**config.mk**
```make
export PLATFORM = asap7
export DESIGN_NAME = exp_sum
export DESIGN_NICKNAME = d
export VERILOG_FILES = /design/src/rtl/mha_pkg.sv /design/src/rtl/exp_sum_exp2_unit.sv /design/src/rtl/exp_sum.sv
export SDC_FILE = /design/constraint.sdc
export NUM_CORES = 2
export LEC_CHECK = 0
export BUFFER_PORTS_ARGS = -buffer_cell BUFx2_ASAP7_75t_R
export CORE_ASPECT_RATIO = 0.7
export CORE_MARGIN = 2
export CORE_UTILIZATION = 50
export CORNER = TC
export DETAILED_ROUTE_END_ITERATION = 8
export GPL_ROUTABILITY_DRIVEN = 0
export PLACE_DENSITY = 0.68
export SYNTH_ARGS = -nofsm -noshare
export SYNTH_HDL_FRONTEND = slang
export SYNTH_SLANG_ARGS = --single-unit
```
**constraint.sdc**
```tcl
# times in ps, capacitances in fF
create_clock -name I_CLK -period 2470 [get_ports I_CLK]
set_clock_uncertainty 15 [all_clocks]
set_input_delay 247 -clock I_CLK [delete_from_list [all_inputs] [get_ports I_CLK]]
set_output_delay 247 -clock I_CLK [all_outputs]
set_load 0.5 [all_outputs]
```
**src/rtl/mha_pkg.sv**
```systemverilog
// Shared constants and types for the MHA score path: base-2 exponent
// approximation constants and the exp_sum sequencer states.
package mha_pkg;

  localparam int ROW_LEN   = 16;
  localparam int LOG2E_Q12 = 5909;

  // round(2^(i/16) * 32768), indexed by the top four fraction bits
  localparam logic [16:0] EXP2_LUT [0:15] = '{
    17'd32768, 17'd34219, 17'd35734, 17'd37316,
    17'd38968, 17'd40693, 17'd42495, 17'd44376,
    17'd46341, 17'd48393, 17'd50535, 17'd52773,
    17'd55109, 17'd57549, 17'd60097, 17'd62757
  };

  typedef enum logic [0:0] {
    S_IDLE = 1'b0,
    S_CALC = 1'b1
  } state_t;

endpackage

```
**src/rtl/exp_sum_exp2_unit.sv**
```systemverilog
// Combinational e^diff approximation for diff <= 0: converts to base 2,
// splits integer/fraction, looks up 2^frac and shifts by the integer part.
module exp2_unit
  import mha_pkg::*;
#(
  parameter int D_W  = 16,
  parameter int FRAC = 8
) (
  input  logic signed [D_W:0]   I_DIFF,
  output logic        [D_W-1:0] O_E
);

  localparam int P_W = D_W + 14;
  localparam logic signed [P_W-1:0] LOG2E_S = P_W'(LOG2E_Q12);

  logic signed [D_W:0]   diff_clamped;
  logic signed [P_W-1:0] diff_ext;
  logic signed [P_W-1:0] prod;
  logic signed [P_W-1:0] t_val;
  logic signed [P_W-1:0] n_val;
  logic        [P_W-1:0] shift_amt;
  logic        [3:0]     lut_idx;
  logic        [16:0]    mant;

  // A positive difference only arises from a malformed max; treat it as 0.
  always_comb begin
    diff_clamped = I_DIFF[D_W] ? I_DIFF : '0;
    diff_ext     = P_W'(diff_clamped);
    prod         = diff_ext * LOG2E_S;
    t_val        = prod >>> 12;
    n_val        = t_val >>> FRAC;
    shift_amt    = -n_val;
    lut_idx      = t_val[FRAC-1 -: 4];
    mant         = EXP2_LUT[lut_idx] >> (15 - FRAC);
    if (shift_amt > P_W'(FRAC)) begin
      O_E = '0;
    end else begin
      O_E = D_W'(mant >> shift_amt[4:0]);
    end
  end

endmodule

```
**src/rtl/exp_sum.sv**
```systemverilog
// Softmax numerator stage: evaluates e^(x - max) for one score element per
// clock and accumulates the row sum, publishing all 16 values at row end.
module exp_sum
  import mha_pkg::*;
#(
  parameter int D_W  = 16,
  parameter int FRAC = 8
) (
  input  logic                  I_CLK,
  input  logic                  I_RST_N,
  input  logic                  I_ENA,
  input  logic signed [D_W-1:0] I_DATA [0:ROW_LEN-1],
  input  logic signed [D_W-1:0] I_MAX,
  output logic                  O_BUSY,
  output logic                  O_VLD,
  output logic        [D_W-1:0] O_EXP  [0:ROW_LEN-1],
  output logic        [D_W+3:0] O_SUM
);

  state_t                state_q, state_d;
  logic        [3:0]     idx_q, idx_d;
  logic        [D_W+3:0] acc_q, acc_d;
  logic signed [D_W-1:0] row_q  [0:ROW_LEN-1];
  logic signed [D_W-1:0] row_d  [0:ROW_LEN-1];
  logic signed [D_W-1:0] max_q, max_d;
  logic        [D_W-1:0] ebuf_q [0:ROW_LEN-1];
  logic        [D_W-1:0] ebuf_d [0:ROW_LEN-1];
  logic        [D_W-1:0] exp_q  [0:ROW_LEN-1];
  logic        [D_W-1:0] exp_d  [0:ROW_LEN-1];
  logic        [D_W+3:0] sum_q, sum_d;
  logic                  vld_q, vld_d;

  logic signed [D_W:0]   diff;
  logic        [D_W-1:0] e_val;

  // One extra bit so row minus max cannot overflow.
  assign diff = {row_q[idx_q][D_W-1], row_q[idx_q]} - {max_q[D_W-1], max_q};

  exp2_unit #(
    .D_W  (D_W),
    .FRAC (FRAC)
  ) u_exp2 (
    .I_DIFF (diff),
    .O_E    (e_val)
  );

  always_ff @(posedge I_CLK or negedge I_RST_N) begin
    if (!I_RST_N) begin
      state_q <= S_IDLE;
    end else begin
      state_q <= state_d;
    end
  end

  always_comb begin
    state_d = state_q;
    case (state_q)
      S_IDLE:  if (I_ENA) state_d = S_CALC;
      S_CALC:  if (idx_q == 4'd15) state_d = S_IDLE;
      default: state_d = S_IDLE;
    endcase
  end

  always_comb begin
    idx_d  = idx_q;
    acc_d  = acc_q;
    row_d  = row_q;
    max_d  = max_q;
    ebuf_d = ebuf_q;
    exp_d  = exp_q;
    sum_d  = sum_q;
    vld_d  = 1'b0;
    if (state_q == S_IDLE) begin
      if (I_ENA) begin
        row_d = I_DATA;
        max_d = I_MAX;
        idx_d = '0;
        acc_d = '0;
      end
    end else begin
      ebuf_d[idx_q] = e_val;
      acc_d         = acc_q + (D_W+4)'(e_val);
      idx_d         = idx_q + 4'd1;
      // Last element: publish the buffer and sum including this element.
      if (idx_q == 4'd15) begin
        exp_d = ebuf_d;
        sum_d = acc_d;
        vld_d = 1'b1;
      end
    end
  end

  always_ff @(posedge I_CLK or negedge I_RST_N) begin
    if (!I_RST_N) begin
      idx_q  <= '0;
      acc_q  <= '0;
      row_q  <= '{default: '0};
      max_q  <= '0;
      ebuf_q <= '{default: '0};
      exp_q  <= '{default: '0};
      sum_q  <= '0;
      vld_q  <= 1'b0;
    end else begin
      idx_q  <= idx_d;
      acc_q  <= acc_d;
      row_q  <= row_d;
      max_q  <= max_d;
      ebuf_q <= ebuf_d;
      exp_q  <= exp_d;
      sum_q  <= sum_d;
      vld_q  <= vld_d;
    end
  end

  always_comb begin
    O_BUSY = (state_q != S_IDLE);
    O_VLD  = vld_q;
    O_EXP  = exp_q;
    O_SUM  = sum_q;
  end

endmodule

```
---- Word level (Yosys, flattened, before mapping) ----
Memory sizes are Yosys's and may differ from the RTL's.
Cells that the tools add are included.
storage, ports and cells
  bits in latches ......................... 0
  bits in registers ....................... 830
  ROM bits ................................ 272
  bits in writable memories ............... 0
  bits of input ports ..................... 275
  memories kept ........................... 1
memories
  memory            words  bits a word  rd ports  clocked after Yosys merged registers in  write ports  line                     RTL
  (name not given)  16     17           1         0                                        0            exp_sum_exp2_unit.sv:34  mant = EXP2_LUT[lut_idx] >> (15 - FRAC);
cells by class
  multiplexer cells ....................... 19
  equal/unequal tests ..................... 1
  bitwise logic cells ..................... 3
  div/mod/pow operators ................... 0
  reductions and logical operators ........ 4
  add/sub/neg operators ................... 4
  order comparisons ....................... 4
  shifts and indexed selects .............. 1
  multiply operators ...................... 1
operator list
  operator                                                         number
  bitwise mux 256 bit                                              1
  binary-select mux 16 bit (select 4 bit)                          1
  demux 16 bit (select 4 bit)                                      1
  2-to-1 mux 16 bit                                                4
  2-to-1 mux 17 bit                                                3
  2-to-1 mux 20 bit                                                2
  greater-than comparator 30 x 4 -> 1 bit (second input constant)  1
  multiplier 17 x 14 -> 30 bit (second input constant)             1
  negator 10 -> 30 bit                                             1
  adder 20 x 16 -> 20 bit                                          1
  subtractor 16 x 16 -> 17 bit                                     1
  >> shifter 10 x 5 -> 16 bit                                      1
  >= comparator 5 bit (second input constant)                      2
  NOT 4 -> 5 bit                                                   2
  2-to-1 mux 4 bit                                                 2
  < comparator 5 x 1 -> 1 bit (second input constant)              1
  adder 4 x 1 -> 4 bit (second input constant)                     1
  == test 4 bit (second input constant)                            1
  2-to-1 mux 1 bit                                                 4
  AND reduction 2 bit                                              2
  case mux 1 bit (2 select lines)                                  1
  nonzero test 2 bit                                               1
  logical AND 1 bit                                                1
  NOT 1 bit                                                        1

---- Longest topological paths before layout ----
  depth after elaboration ................. 15
  mapped depth ............................ 61
  gate-level depth less buffers ........... 54

---- Hierarchy ----
A second synthesis with hierarchy kept.
unflattened totals
  cells, all modules ...................... 4856
  area total of the unflattened synthesis .. 678.670 um^2
modules (own cells, without submodules)
  module     cells each  area each (um^2)  times used
  exp_sum    4007        584.279           1
  exp2_unit  849         94.391            1

---- Least setup slack after synthesis ----
Ideal clock, no wire load.
  path kind ............................... register to register
  start point ............................. register idx_q[1]
  end point ............................... register sum_q[14], in the netlist O_SUM[14]
  period minus slack after synthesis ...... 1829.5 ps
  data arrival time ....................... 1795.6 ps
  path slack .............................. 640.5 ps
  path buffers ............................ 7
  data required time ...................... 2436.2 ps
  library setup time ...................... 18.8 ps
  stages on the path, launching flop included .. 61
  cells stage by stage .................... DFFASRHQNx1 > BUFx6f > BUFx3 > BUFx6f > BUFx3 > NAND2x1 > OA211x2 > AOI211x1 > OR2x2 > OAI21x1 > FAx1 > NAND2x1 > OA31x2 > AO32x1 > MAJx2 > AO21x1 > AO221x1 > AND3x1 > [... 25 more ...] > XNOR2x2 > OR5x1 > AND2x2 > BUFx6f > NOR2x1 > BUFx2 > FAx1 > NOR2x1 > MAJx2 > AOI22x1 > MAJx2 > MAJx2 > OR4x1 > OA21x2 > OR3x1 > OR3x1 > XOR2x2 > OA21x2
between the ends
  cells in the longest elaborated chain, start to end .. 14
  elaborated cells on any way between the ends .. 18
  classes of those cells .................. 3 x add/sub; 1 x mul; 1 x order compare; 1 x eq/ne; 1 x shift; 7 x mux; 2 x bitwise; 1 x reduce/logical; 1 x memory
ends and longest elaborated chain
  element                                                                                line            RTL
  from (decl)                                                                            exp_sum.sv:21   logic [3:0] idx_q, idx_d;
  from (signal assigned)                                                                 exp_sum.sv:104  idx_q <= idx_d;
  parallel branches: the longest is 14 deep, another holds multiplier 17 x 14 -> 30 bit  n/a
  to (signal assigned)                                                                   exp_sum.sv:110  sum_q <= sum_d;
  to (decl)                                                                              exp_sum.sv:30   logic [D_W+3:0] sum_q, sum_d;
Several ways; the timed one is not identified. The select of a mux whose other input is x is not followed.
A chain may end at the register's enable or synchronous reset.

---- Worst setup path in the final report ----
  start point ............................. register idx_q[0]
  end point ............................... register sum_q[13], in the netlist O_SUM[13]
The elaborated chain is that of the path after synthesis.

==> impl_metrics.tcl <==
set metrics [dict create \
    ys_warn_count 1 \
    final.setup.tns_ps 0 \
    hold_viol 0 \
    setup_violations 0 \
    diodes 0 \
    r2r_slack_ps 254 \
    initial_core_util_pct 50.8 \
    cp.arrival_ps 2267 \
    async_flop_share_pct 100 \
    clk_latency_ps 97 \
    vias_per_cell 7.78 \
    wl_um 17400 \
    end_kind "flip-flop" \
    postCtsSetupRepairBufs 0 \
    synth_top_cell_area_share_pct 47.7 \
    post_cts_resized 0 \
    synth-seq-cells 814 \
    fmax_mhz 451 \
    overflow 0 \
    grt_setup_unrepaired "no" \
    grt_pass1_vias 39366 \
    worst_setup_path_start_kind "flip-flop" \
    synth_area_per_cell_um2 0.145 \
    worst_ep_required_time_ps 2521 \
    synthCells 4472 \
    cap_viol_max_count 0 \
    cts_buffer_depth 3 \
    crit_slowest_cell "INVx1" \
    netlist_area_um2 647 \
    ys_seq_area_share_pct 47.7 \
    violations "max-slew violations" \
    path_clk_slew_ps 18 \
    drtIter0Drc 1260 \
    hold_path_end "O_EXP[172]$_DFFE_PN0P_" \
    grt_max_degree 150 \
    synth_flop_cell "DFFASRHQNx1" \
    dieHeight_um 34.1 \
    avgRoutedWirePerCell_um 2.93 \
    die_w_um 47 \
    rows 110 \
    yosysMostFrequentCell "DFFASRHQNx1" \
    post-route-period-util_pct 89.7 \
    synth_common_cells "DFFASRHQNx1 (814), INVx1 (532), AO21x1 (398)" \
    drv_slew 119 \
    cts_hold_repair.buffers 0 \
    tightest_slew_ps 460 \
    status "complete, but fails checks" \
    num_vias 46221 \
    cts_made_buffers 42 \
    critPathTopFamily "adder cells" \
    drc 0 \
    holdPathStages 1 \
    dr.pass1.iters 4 \
    drive_above_1_share_pct 24.7 \
    clock_sinks 814 \
    slowest_delay_ps 116 \
    postRouteAntennaNets 0 \
    crit_fanout 46 \
    reg2reg_depth 53 \
    period_needed_ps 2216 \
    grt_pass1_wl_um 25100 \
    grt_use_total_pct 12.5 \
    yosysUniqueCellTypes 53 \
    ys_top_cells_by_area "DFFASRHQNx1 (48%), AO21x1 (5.4%), NOR2x1 (4.7%), NAND2x1 (4.5%), AND3x1 (4.4%)" \
    dieArea_mm2 0.00160 \
    r2r-end "O_SUM[13]$_DFFE_PN0P_" \
    hold_start "O_EXP[172]$_DFFE_PN0P_" \
    htree_levels 2 \
    worst-path-buf-inv 6 \
    area_growth_pct 14.0 \
    nets 5960 \
    tritoncts "done" \
    hpwl_um 12900 \
    core-area_mm2 0.00128 \
    crit_type "reg -> reg" \
    cts-root-buf "BUFx16f" \
    synth_top_area_cell "DFFASRHQNx1" \
    reg2reg_from "idx_q[0]$_DFFE_PN0P_" \
    slew-limit-headroom_pct -43.7 \
    io_pins 553 \
    io_buffer_count 552 \
    hp-class "reg -> reg" \
]
stage by stage:
stage                     worst slack, ps  hold slack, ps  util, %  cells  area (um2)
after floorplan                       641            39.7        -   5285         683
after global placement                326            41.2     55.9   5855         712
after detailed placement              294            41.5     55.9   5855         712
after CTS                             279            39.1     57.7   5932         735
after global routing                  185            41.6     57.9   5938         738
final                                 254            40.6     57.9   5938         738
per-layer routing:
layer	track usage (%)	wire length, um	vias up
M2	29.8	6130	26047
M7	0	0	-
M3	23.7	7970	3532
M5	3.14	807	6
M1	-	-	16093
M4	5.20	2510	543
M6	0	1	0
cell usage in the layout, fill, tap and decap left out, types with 20 or more instances in the layout:
master	synthesis	layout
TIEHIx1	1	814
OR3x1	194	194
AO221x1	20	20
AOI21x1	160	160
BUFx3	14	26
DFFASRHQNx1	814	814
OR2x2	47	47
OA21x2	241	241
BUFx2	266	559
AO21x1	398	398
AND2x2	113	113
OAI21x1	150	150
FAx1	56	56
BUFx24	0	43
AND3x1	327	327
MAJx2	40	40
XNOR2x2	103	103
NAND2x1	334	334
NOR2x1	349	349
INVx1	532	530
XOR2x2	41	41
OA211x2	96	96
flip-flops by register name (all words and copies together), names as in the netlist:
| signal | flops |
|---|---|
| O_BUSY | 1 |
| O_EXP | 256 |
| O_VLD | 1 |
| acc_q | 20 |
| ebuf_q | 240 |
| max_q | 16 |
| idx_q | 4 |
| O_SUM | 20 |
| row_q | 256 |
area by class of cell:
cell class	count	area, um2
Tie cell	814	35.6
Clock buffer	60	20.3
Inverter	535	23.5
Tap cell	276	8.05
Fill cell	6802	537
Timing Repair Buffer	596	47.2
Sequential cell	814	309
Multi-Input combinational cell	2826	292
Clock inverter	17	2.70
how the worst max path moves through the flow:
stage                         startpoint               endpoint  slack [ps]  cells past startpoint
finish              idx_q[0]$_DFFE_PN0P_  O_SUM[13]$_DFFE_PN0P_         254                     53
global route        idx_q[0]$_DFFE_PN0P_  O_SUM[13]$_DFFE_PN0P_         185                     53
CTS                 idx_q[0]$_DFFE_PN0P_  O_SUM[13]$_DFFE_PN0P_         279                     53
detailed placement  idx_q[0]$_DFFE_PN0P_  O_SUM[13]$_DFFE_PN0P_         294                     53
global placement    idx_q[0]$_DFFE_PN0P_  O_SUM[13]$_DFFE_PN0P_         326                     54
floorplan           idx_q[1]$_DFFE_PN0P_  O_SUM[14]$_DFFE_PN0P_         641                     60
logic make-up after synthesis:
family                   Yosys count  synth area share [%]
AO/OA/AOI/OAI                   1148                  19.1
XOR/XNOR                         145                  3.60
adder cells (fa/ha/maj)           96                  2.58
other                              1               0.00676
flip-flops                       814                  47.7
AND/OR/NAND/NOR                 1437                  19.8
buffers and inverters            831                  7.19
worst register-to-register path, delay by kind of cell (launching register included):
| kind | cells | stage delay (ps) |
|---|---|---|
| xor+xnor | 5 | 231 |
| flops | 1 | 55 |
| buf+inv | 6 | 301 |
| compound gates | 17 | 466 |
| fa+ha+maj | 12 | 574 |
| simple gates | 13 | 544 |
Power is not shown: default switching activity piles up to over one toggle a cycle in this logic, so the estimate is an artifact.
